===== src/rtl/counter_pkg.sv =====
// Shared types for the modulo counter family: counting-mode encoding and
// the mapping of the reserved encoding onto plain wrap behaviour.
package counter_pkg;

  localparam logic [1:0] MODE_WRAP_ENC    = 2'd0;
  localparam logic [1:0] MODE_SAT_ENC     = 2'd1;
  localparam logic [1:0] MODE_ONESHOT_ENC = 2'd2;
  localparam logic [1:0] MODE_RSVD_ENC    = 2'd3;

  typedef enum logic [1:0] {
    MODE_WRAP    = MODE_WRAP_ENC,
    MODE_SAT     = MODE_SAT_ENC,
    MODE_ONESHOT = MODE_ONESHOT_ENC,
    MODE_RSVD    = MODE_RSVD_ENC
  } mode_t;

  // The reserved encoding is treated exactly like WRAP everywhere.
  function automatic mode_t eff_mode(input mode_t m);
    return (m == MODE_RSVD) ? MODE_WRAP : m;
  endfunction

endpackage


===== src/rtl/mod_counter_prescaler.sv =====
// Enable prescaler: counts enabled cycles 0..PRESCALE-1 and flags the last
// one, so the counter steps once every PRESCALE enabled cycles. The count
// is held while en is low and restarts from 0 on clr.
module mod_counter_prescaler #(
  parameter int PRESCALE = 2
) (
  input  logic clk,
  input  logic rst_n,
  input  logic clr,
  input  logic en,
  output logic tick
);

  localparam int CW = (PRESCALE > 1) ? $clog2(PRESCALE) : 1;
  localparam logic [CW-1:0] LAST = CW'(PRESCALE - 1);

  logic [CW-1:0] cnt_q;
  logic [CW-1:0] cnt_d;

  assign tick = (cnt_q == LAST);

  // Next prescaler count: clear wins, otherwise advance on enabled cycles.
  always_comb begin
    cnt_d = cnt_q;
    if (clr) begin
      cnt_d = '0;
    end else if (en) begin
      cnt_d = tick ? '0 : cnt_q + CW'(1);
    end
  end

  // Prescaler count register.
  always_ff @(posedge clk or negedge rst_n) begin
    if (!rst_n) begin
      cnt_q <= '0;
    end else begin
      cnt_q <= cnt_d;
    end
  end

endmodule


===== src/rtl/mod_counter.sv =====
// Parametrised up/down modulo counter with wrap, saturate and one-shot
// modes, synchronous clear/load and an optional enable prescaler.
// The one-shot IDLE/RUN state is held directly in the busy flop.
module mod_counter
  import counter_pkg::*;
#(
  parameter int WIDTH     = 8,
  parameter int MAX_COUNT = 128,
  parameter int PRESCALE  = 1
) (
  input  logic             clk,
  input  logic             rst_n,
  input  logic             clr,
  input  logic             en,
  input  logic             up,
  input  mode_t            mode,
  input  logic             load,
  input  logic [WIDTH-1:0] load_val,
  input  logic             start,
  output logic [WIDTH-1:0] q,
  output logic             tc,
  output logic             sat,
  output logic             busy
);

  // Reject illegal parameter combinations at elaboration.
  if ((MAX_COUNT < 1) ||
      (longint'(MAX_COUNT) > ((longint'(1) << WIDTH) - 1))) begin : g_bad_max
    $error("mod_counter: MAX_COUNT must lie in 1 .. 2**WIDTH-1");
  end
  if (PRESCALE < 1) begin : g_bad_prescale
    $error("mod_counter: PRESCALE must be at least 1");
  end

  localparam logic [WIDTH-1:0] MAX_Q = WIDTH'(MAX_COUNT);

  logic [WIDTH-1:0] q_q, q_d;
  logic             tc_q, tc_d;
  logic             busy_q, busy_d;

  mode_t            mode_e;
  logic [WIDTH-1:0] term;
  logic [WIDTH-1:0] restart;
  logic [WIDTH-1:0] q_move;
  logic             at_term;
  logic             tick;
  logic             start_ok;
  logic             step;

  // Load values above the terminal value are pulled down to it so q can
  // never leave the 0..MAX_COUNT range.
  function automatic logic [WIDTH-1:0] clamp_max(input logic [WIDTH-1:0] v);
    return (v > MAX_Q) ? MAX_Q : v;
  endfunction

  assign mode_e   = eff_mode(mode);
  assign term     = up ? MAX_Q : '0;
  assign restart  = up ? '0 : MAX_Q;
  assign at_term  = (q_q == term);
  assign q_move   = up ? (q_q + WIDTH'(1)) : (q_q - WIDTH'(1));
  assign start_ok = start && (mode_e == MODE_ONESHOT) && !busy_q;
  assign step     = en && tick && ((mode_e != MODE_ONESHOT) || busy_q);

  // The prescaler restarts whenever the count is re-seeded (clr, load or
  // an accepted start) so a fresh run always gets a full first interval.
  if (PRESCALE > 1) begin : g_prescale
    mod_counter_prescaler #(
      .PRESCALE (PRESCALE)
    ) u_prescaler (
      .clk   (clk),
      .rst_n (rst_n),
      .clr   (clr | load | start_ok),
      .en    (en),
      .tick  (tick)
    );
  end else begin : g_no_prescale
    assign tick = 1'b1;
  end

  // Next count, terminal pulse and run state, in priority order
  // clr > load > start > step.
  always_comb begin
    q_d    = q_q;
    tc_d   = 1'b0;
    busy_d = (mode_e == MODE_ONESHOT) ? busy_q : 1'b0;
    if (clr) begin
      q_d    = '0;
      busy_d = 1'b0;
    end else if (load) begin
      q_d = clamp_max(load_val);
    end else if (start_ok) begin
      q_d    = restart;
      busy_d = 1'b1;
    end else if (step) begin
      case (mode_e)
        MODE_SAT: begin
          if (!at_term) begin
            q_d = q_move;
          end
        end
        MODE_ONESHOT: begin
          // A run already sitting on the terminal (after a direction
          // change or a load) simply ends there.
          if (at_term) begin
            busy_d = 1'b0;
            tc_d   = 1'b1;
          end else begin
            q_d = q_move;
            if (q_move == term) begin
              busy_d = 1'b0;
              tc_d   = 1'b1;
            end
          end
        end
        default: begin
          if (at_term) begin
            q_d  = restart;
            tc_d = 1'b1;
          end else begin
            q_d = q_move;
          end
        end
      endcase
    end
  end

  // Count, terminal-pulse and run-state registers.
  always_ff @(posedge clk or negedge rst_n) begin
    if (!rst_n) begin
      q_q    <= '0;
      tc_q   <= 1'b0;
      busy_q <= 1'b0;
    end else begin
      q_q    <= q_d;
      tc_q   <= tc_d;
      busy_q <= busy_d;
    end
  end

  assign q    = q_q;
  assign tc   = tc_q;
  assign busy = busy_q;
  assign sat  = (mode_e == MODE_SAT) && at_term;

  // The count stays inside 0..MAX_COUNT.
  a_q_range : assert property (@(posedge clk) disable iff (!rst_n)
    q_q <= MAX_Q);

  // A terminal pulse lasts one cycle; two back-to-back pulses can only be
  // two separate events caused by a direction or mode change in between.
  a_tc_pulse : assert property (@(posedge clk) disable iff (!rst_n)
    tc_q |=> (!tc_q || ($past(up) != $past(up, 2)) ||
              ($past(mode) != $past(mode, 2))));

  // A run ends only with its terminal pulse, a clear or leaving ONESHOT.
  a_busy_fall : assert property (@(posedge clk) disable iff (!rst_n)
    $fell(busy_q) |-> (tc_q || $past(clr) || ($past(mode_e) != MODE_ONESHOT)));

  c_wrap_up : cover property (@(posedge clk) disable iff (!rst_n)
    !clr && !load && step && (mode_e == MODE_WRAP) && at_term && up);

  c_wrap_down : cover property (@(posedge clk) disable iff (!rst_n)
    !clr && !load && step && (mode_e == MODE_WRAP) && at_term && !up);

endmodule


===== config.mk =====
export PLATFORM = ihp-sg13g2
export DESIGN_NAME = mod_counter
export DESIGN_NICKNAME = d
export VERILOG_FILES = /design/src/rtl/counter_pkg.sv /design/src/rtl/mod_counter_prescaler.sv /design/src/rtl/mod_counter.sv
export SDC_FILE = /design/constraint.sdc
export NUM_CORES = 1
export LEC_CHECK = 0
export BUFFER_PORTS_ARGS = -buffer_cell sg13g2_buf_1
export CORE_AREA = 20 20 83 86
export DETAILED_ROUTE_END_ITERATION = 12
export DIE_AREA = 0 0 103 106
export GPL_ROUTABILITY_DRIVEN = 0
export GPL_TIMING_DRIVEN = 0
export PLACE_DENSITY = 0.7
export RECOVER_POWER = 50
export REMOVE_ABC_BUFFERS = 1
export SYNTH_ARGS = -nofsm -noshare
export SYNTH_HDL_FRONTEND = slang
export SYNTH_SLANG_ARGS = --single-unit

===== constraint.sdc =====
create_clock -name clk -period 1.2 [get_ports clk]
set_input_delay 0.24 -clock clk [delete_from_list [all_inputs] [get_ports clk]]
set_output_delay 0.24 -clock clk [all_outputs]
set_load 0.05 [all_outputs]

==> results.cfg, run 1 <==
[pwr]
p_leak_nw = 92.8
p_per_area_nw_per_um2 = 440
max-vdd-ir-drop_mv = 7.97

[min_path]
hold_path_class = in2async

[synthesis]
synthTopCellsByArea = dfrbpq_1 (26%), o21ai_1 (8.3%), and4_1 (5.4%)
ys_top_cells_by_count = o21ai_1 (17), inv_1 (11), dfrbpq_1 (10)
synth_top_area_share = 0.262
syn_area_per_cell_um2 = 13.1
post-synth-top-count-cell = o21ai_1
synth_cells = 142
synth_cell_types = 30
seq_area_frac_synth = 0.262
syn_area_um2 = 1870
synth_top_cell_by_area = dfrbpq_1
ys_warn_count = 1
synth-seq-cells = 10
synth_flop_cell = dfrbpq_1

[sta]
hold_viol = 0
skew_ns = 0.000795
slew_violations = 0
final.period_utilization = 1.20
drv_fanout = 0
rsz0062_at_grt = yes
worst_slack_ns = -0.237
max_freq_mhz = 696
max_slew.worst_pin.slew_ns = 0.297
timing.hold.ws_ns = 0.282
period_needed_ns = 1.44
setup_viol_count_final = 11
relSlewSlack = 0.882

[drt]
first_iter_violations = 111
wl_metal4_um = 576
wl_um = 5320
routedWlPerCell_um = 24.9
drc = 0
dr_wl_metal3_um = 2070
avgViaCountPerCell = 6.60
metal2_length_um = 2670
firstDrtPassIters = 4
via_count = 1412
antenna_left = 0

[die]
pin_count = 28
well_tap_count = 0
core_area_um2 = 3770
fp.dieArea_um2 = 10900
rows = 16
start_util = 0.495
die_w_um = 103
die_h_um = 106

[worst_setup_path]
critPathLaunchType = input port
critical_path_arrival_ns = 1.45
worst_setup_path_end_kind = flop
criticalPathCategory = in2reg
r2r_cells = 10
required_ns = 1.21
cp_max_fo = 7

[placement]
placed_cell_area_um2 = 2040
dp_slack_ns = -0.673
io_buffers = 27
dpl.hpwl_um = 3620

[cells_and_area]
fin_area_um2 = 2550
area_growth_syn_to_layout_pct = 36.4
final_net_count = 233
layout-drive-gt1-share = 0.168
n_antenna_cell = 0

[clock_tree]
clock_latency_ns = 0.16
ctsLongestPathBuffers = 2
clkSinkCount = 10
hold_buffers = 0
cts-root-buf = buf_2
htreeDepth = 1
clkSlewWorstSetupHoldPaths_ns = 0.05
cts_buffers = 3
cts_tree = done

[status]
violations = negative setup slack
status = finished with violations

[job]
drv_cap = 0

[global_routing]
grt_max_degree = 9
antenna_found_initial = 0
grt_pass1_vias = 1225
track_usage = 0.0653
grt_pass1_wl_um = 7980
overflow = 0
==> worst paths after layout <==
check	start	end	slack, ns
setup / recovery	up	q[7]	-0.24
hold / removal	rst_n	q[7]	0.28
setup reg to reg	q[1]	q[7]	-0.23
hold reg to reg	q[6]	q[6]	0.30
max in group asynchronous	rst_n	q[1]	0.63
min in group clk	en	tc	0.28
==> routing by layer <==
metal,share of wire,track usage,up-vias
Metal2,0.50,0.189,632
Metal3,0.39,0.0839,103
Metal4,0.11,0.00552,0
Metal1,-,-,677
Metal5,0,0,-
==> registers in the layout, summed over array words and instances (netlist names) <==
name / count
q: 8
busy: 1
tc: 1
==> what timing repair did <==
action,in CTS,in global routing
pin swaps,24,19
gates resized for setup,32,11
cloned,0,0
setup buffers,23,16
endpoints found under the setup margin,11,11
==> cells in the final DEF (no fill, tap or decap), types with 2 or more instances in the layout <==
master and instances:
mux2_1 2, nand4_1 2, dfrbpq_1 4, or3_1 5
xor2_1 2, buf_1 63, nand3_1 3, xnor2_1 2
a221oi_1 4, and4_1 7, nor2b_1 2, and3_1 5
a21o_1 2, inv_1 11, o21ai_1 17, buf_2 8
buf_4 2, nor4_2 4, a22oi_1 9, nand2b_1 5
nor3_1 9, nand2_1 7, buf_8 8, dfrbpq_2 6
nor2_1 7, a21oi_2 3, a21oi_1 7
==> worst max-delay path, stage by stage <==
cell	delay, ns
buf_1	0.06
buf_4	0.10
xor2_1	0.21
buf_1	0.13
nor4_2	0.06
o21ai_1	0.12
a21oi_2	0.11
buf_2	0.10
buf_1	0.07
buf_1	0.07
a221oi_1	0.17
==> cells by family after synthesis <==
group                     after synthesis  share of synthesized area
DFF                                    10                      0.262
buffers and inverters                  20                     0.0982
xor gates and xnor gates                4                     0.0311
muxes                                   2                     0.0194
AOI/OAI and AO/OA                      42                      0.231
and+or+nand+nor                        64                      0.358
==> metrics by stage <==
| stage | setup TNS [ns] | total power, mW | utilization | std cells |
|---|---|---|---|---|
| final | -2.26 | 1.12 | 0.675 | 214 |
| after global routing | -3.13 | 1.18 | 0.675 | 214 |
| after CTS | -1.77 | 1.07 | 0.636 | 199 |
| after detailed placement | -5.43 | 0.862 | 0.541 | 174 |
| after global placement | -5.50 | 0.836 | 0.514 | 160 |
| after floorplan | -2.86 | 0.752 | - | 133 |
==> final cells by class <==
type	instances	area, um2
fill	201	1230
inverter	11	59.9
clock buffer	3	27.2
multi-input combinational	112	1240
sequential	10	501
timing repair buffer	78	720
==> power by group <==
group          total, mW  switching, mW  internal, mW
registers          0.508         0.0172         0.490
clock network      0.111         0.0619        0.0496
logic              0.502          0.284         0.217
Power figures use the tool's default switching activity.
==> run 2: changes to the inputs <==
Clock period 1.2 ns to 1.17 ns, I/O delays scaled along.
==> results.cfg, run 2 (same netlist as run 1, synthesis figures left out) <==
[status]
status = finished with violations
violations = negative setup slack

[drt]
dr_wl_metal3_um = 2070
firstDrtPassIters = 4
wl_metal4_um = 491
drc = 0
avgViaCountPerCell = 6.50
wl_um = 5130
routedWlPerCell_um = 24.7
metal2_length_um = 2570
antenna_left = 0
via_count = 1352
first_iter_violations = 144

[sta]
max_slew.worst_pin.slew_ns = 0.291
relSlewSlack = 0.884
drv_fanout = 0
max_freq_mhz = 704
final.period_utilization = 1.21
period_needed_ns = 1.42
slew_violations = 0
timing.hold.ws_ns = 0.275
worst_slack_ns = -0.250
tns_ns = -2.37
rsz0062_at_grt = yes
setup_viol_count_final = 11
hold_viol = 0
skew_ns = 0.000753

[pwr]
internal_power_mw = 0.769
total_power_mw = 1.14
power.switching_mw = 0.368
switching_share = 0.323
max-vdd-ir-drop_mv = 6.51
seq_power_share = 0.458
p_leak_nw = 96.1
power_frac_comb = 0.442
clkPwrFrac = 0.101
p_per_area_nw_per_um2 = 457

[clock_tree]
clkSinkCount = 10
ctsLongestPathBuffers = 2
clock_latency_ns = 0.16
cts-root-buf = buf_2
htreeDepth = 1
hold_buffers = 0
cts_buffers = 3
clkSlewWorstSetupHoldPaths_ns = 0.05
cts_tree = done

[placement]
place_inst = 174
placed_cell_area_um2 = 2040
dpl.hpwl_um = 3620
io_buffers = 27
dp_slack_ns = -0.697

[worst_setup_path]
rrSetupSlack_ns = -0.24
criticalPathCategory = reg2out
required_ns = 0.94
crit_buf_inv = 3
critPathLaunchType = flop
worst_setup_path_end_kind = output port
cp_slowest_cell = or3_2
cpLargestDelayFamily = simple AND/OR/NAND/NOR gates
crit_path_max_incr_delay_ns = 0.22
cp_max_fo = 6
crit_chain = buf_8, or3_2, nor4_2, buf_1, and3_1, buf_8
cp_common_cell = buf_8
critical_path_arrival_ns = 1.19

[cells_and_area]
final_common_cell = buf_1
fin_area_um2 = 2490
largest_reg_flops = 8
layout-drive-gt1-share = 0.163
seq_area_um2 = 501
area_growth_syn_to_layout_pct = 33.2
n_antenna_cell = 0
multi_input_area_um2 = 1240
post-route-util = 0.659
layout.cells.non_filler = 208
fill_cells = 200
layout_common_cells = buf_1 (59), o21ai_1 (17), inv_1 (11)
final_net_count = 227

[global_routing]
grt_max_degree = 9
track_usage = 0.0653
antenna_found_initial = 0
overflow = 0
grt_pass1_vias = 1225
grt_pass1_wl_um = 7980

[min_path]
hold_path_class = in2async

[job]
drv_cap = 0

[die]
well_tap_count = 0
die_w_um = 103
pin_count = 28
core_area_um2 = 3770
start_util = 0.495
rows = 16
fp.dieArea_um2 = 10900
die_h_um = 106
[run 2: layer usage]
layer / vias up / share of wire / global-route usage
Metal5: - / 0 / 0
Metal4: 0 / 0.096 / 0.00552
Metal2: 605 / 0.50 / 0.189
Metal1: 667 / - / -
Metal3: 80 / 0.40 / 0.0839
[run 2: power groups by stage]
stage	Clock, mW	Sequential (mW)	Combinational, mW
finish	0.114	0.521	0.502
global route	0.133	0.522	0.545
CTS	0.119	0.523	0.457
detailed placement	0	0.523	0.361
global placement	0	0.551	0.307
floorplan	0	0.583	0.188
[run 2: worst paths after layout]
path	end	depth (start not counted)	startpoint
max reg2reg	q[7]	9	q[1]
min in group clk	tc	3	en
max	sat	6	q[1]
min reg2reg	q[6]	2	q[6]
min	q[7]	1	rst_n
max in group asynchronous	q[1]	2	rst_n
[run 2: what timing repair did]
item,CTS,global route
pin swaps,24,12
setup endpoints to repair,11,11
setup buffers,23,10
resized for setup,32,7
cloned,0,0
[run 2: area by class of cell]
class | count | area share
flip-flops and latches | 10 | 0.201
inverters | 11 | 0.0241
clock buffers | 3 | 0.0109
repair buffers | 72 | 0.265
multi-input cells | 112 | 0.499
==> run 3: changes to the inputs <==
Settings changed: ABC_AREA from default to 1, PLACE_DENSITY 0.7 to 0.67.
==> results.cfg, run 3 <==
[die]
die_w_um = 103
fp.dieArea_um2 = 10900
start_util = 0.465
core_area_um2 = 3770
well_tap_count = 0
die_h_um = 106
rows = 16
pin_count = 28

[worst_setup_path]
cp_common_cell = inv_4
crit_path_max_incr_delay_ns = 0.21
cp_slowest_cell = dfrbpq_2
crit_chain = inv_4, nand3b_1, nor3_2, inv_2, o21ai_1, nand2_2, inv_4, nor2_2, inv_4, nor2_2, nand2_1, o21ai_1
cpLargestDelayFamily = simple AND/OR/NAND/NOR gates
crit_buf_inv = 4
critical_path_arrival_ns = 1.32
critPathLaunchType = flop
criticalPathCategory = reg2reg
rrSetupSlack_ns = -0.1
cp_max_fo = 7
required_ns = 1.23
worst_setup_path_end_kind = flop

[synthesis]
synth_top_area_share = 0.279
synth-seq-cells = 10
syn_area_um2 = 1750
ys_warn_count = 1
seq_area_frac_synth = 0.279
ys_top_cells_by_count = nand2_1 (31), inv_1 (18), o21ai_1 (15), nor2_1 (12)
synth_cells = 151
synth_cell_types = 26
synth_top_cell_by_area = dfrbpq_1
synth_flop_cell = dfrbpq_1
syn_area_per_cell_um2 = 11.6
post-synth-top-count-cell = nand2_1
synthTopCellsByArea = dfrbpq_1 (28%), nand2_1 (13%), o21ai_1 (7.8%)

[sta]
timing.hold.ws_ns = 0.273
rsz0062_at_grt = yes
skew_ns = 0.00497
setup_viol_count_final = 10
hold_viol = 0
max_slew.worst_pin.slew_ns = 0.265
relSlewSlack = 0.894
drv_fanout = 0
slew_violations = 0
final.period_utilization = 1.08
worst_slack_ns = -0.0994
period_needed_ns = 1.27
max_freq_mhz = 788

[global_routing]
grt_max_degree = 9
grt_pass1_wl_um = 7840
antenna_found_initial = 0
busiest_layer = Metal2
use_metal2 = 0.181
metal3_usage = 0.0889
track_usage = 0.0643
grtUsagemetal4 = 0.00138
grt_pass1_vias = 1271
overflow = 0

[clock_tree]
cts_tree = done
clkSlewWorstSetupHoldPaths_ns = 0.06
hold_buffers = 0
clock_latency_ns = 0.16
cts_buffers = 3
clkSinkCount = 10
htreeDepth = 1
ctsLongestPathBuffers = 2
cts-root-buf = buf_2

[pwr]
p_leak_nw = 95.2
max-vdd-ir-drop_mv = 4.63
p_per_area_nw_per_um2 = 481
total_power_mw = 1.20

[drt]
avgViaCountPerCell = 5.53
drc = 0
antenna_left = 0
wl_um = 4930
firstDrtPassIters = 4
via_count = 1256
first_iter_violations = 106
routedWlPerCell_um = 21.7

[placement]
io_buffers = 27
dp_slack_ns = -0.528
placed_cell_area_um2 = 1950
dpl.hpwl_um = 3370

[job]
drv_cap = 0

[status]
violations = negative setup slack
status = finished with violations

[cells_and_area]
final_common_cell = buf_1
fin_area_um2 = 2490
n_antenna_cell = 0
final_net_count = 246
area_growth_syn_to_layout_pct = 42.1
layout-drive-gt1-share = 0.264
largest_reg_flops = 8
layout_common_cells = buf_1 (66), nand2_1 (21), nand2_2 (19)

[min_path]
hold_path_class = in2async
## run 3: cell types whose count changed in the layout (fill, tap and decap cells not counted), sizes merged, moves of 7 or more
cell   before  now
nand2       8   40
inv        11   23
nor2        8   16
and4        7    0
nand3       3   10
## run 3: logic make-up after synthesis
kind of cell / after synthesis / share of synthesized area
AND/OR/NAND/NOR: 82 / 0.414
flip-flops: 10 / 0.279
XOR/XNOR: 9 / 0.0745
AO/OA/AOI/OAI: 26 / 0.143
buffers and inverters: 24 / 0.0900
## run 3: worst paths after layout
kind                             startpoint   end  cells after the start
max in group asynchronous             rst_n  q[4]                      2
worst max register to register         q[4]  q[7]                     12
worst max-delay path                   q[4]  q[7]                     12
worst min register to register         q[5]  q[5]                      2
worst min-delay path                  rst_n  q[7]                      1
min in group clk                load_val[6]  q[6]                      3
## run 3: area by class of cell
| class | count | area, um2 |
|---|---|---|
| Multi-Input combinational cell | 117 | 1160 |
| Timing Repair Buffer | 74 | 639 |
| Sequential cell | 10 | 503 |
| Inverter | 23 | 160 |
| Fill cell | 210 | 1280 |
| Clock buffer | 3 | 27.2 |
## run 3: per-stage QoR
| step | utilization | TNS (ns) | std cells |
|---|---|---|---|
| final | 0.661 | -0.604 | 227 |
| after CTS | 0.638 | -0.0496 | 225 |
| after global routing | 0.661 | -1.57 | 227 |
| after floorplan | - | -0.840 | 150 |
| after detailed placement | 0.516 | -3.27 | 180 |
| after global placement | 0.511 | -3.72 | 177 |
## run 3: report_power, final
part | switching [mW] | internal (mW)
registers | 0.0219 | 0.508
clock network | 0.0751 | 0.0512
logic | 0.324 | 0.219
## run 3: timing repair
| action | in CTS | in global routing |
|---|---|---|
| pin swaps | 24 | 17 |
| setup endpoints to repair | 11 | 11 |
| setup buffers | 43 | 3 |
| resized for setup | 34 | 14 |
| endpoints found under the hold margin | 0 | 0 |
## run 3: worst reg2reg max path: stages, from the launching register on
cell and delay (ns):
dfrbpq_2 0.21, inv_4 0.03, nand3b_1 0.13, nor3_2 0.15
inv_2 0.07, o21ai_1 0.16, nand2_2 0.11, inv_4 0.06
nor2_2 0.05, inv_4 0.05, nor2_2 0.03, nand2_1 0.04
o21ai_1 0.04
## run 3: layer usage
metal / up-vias / wire length, um / share of wire
Metal3: 49 / 2010 / 0.41
Metal4: 0 / 204 / 0.041
Metal1: 651 / - / -
Metal5: - / 0 / 0
Metal2: 556 / 2720 / 0.55
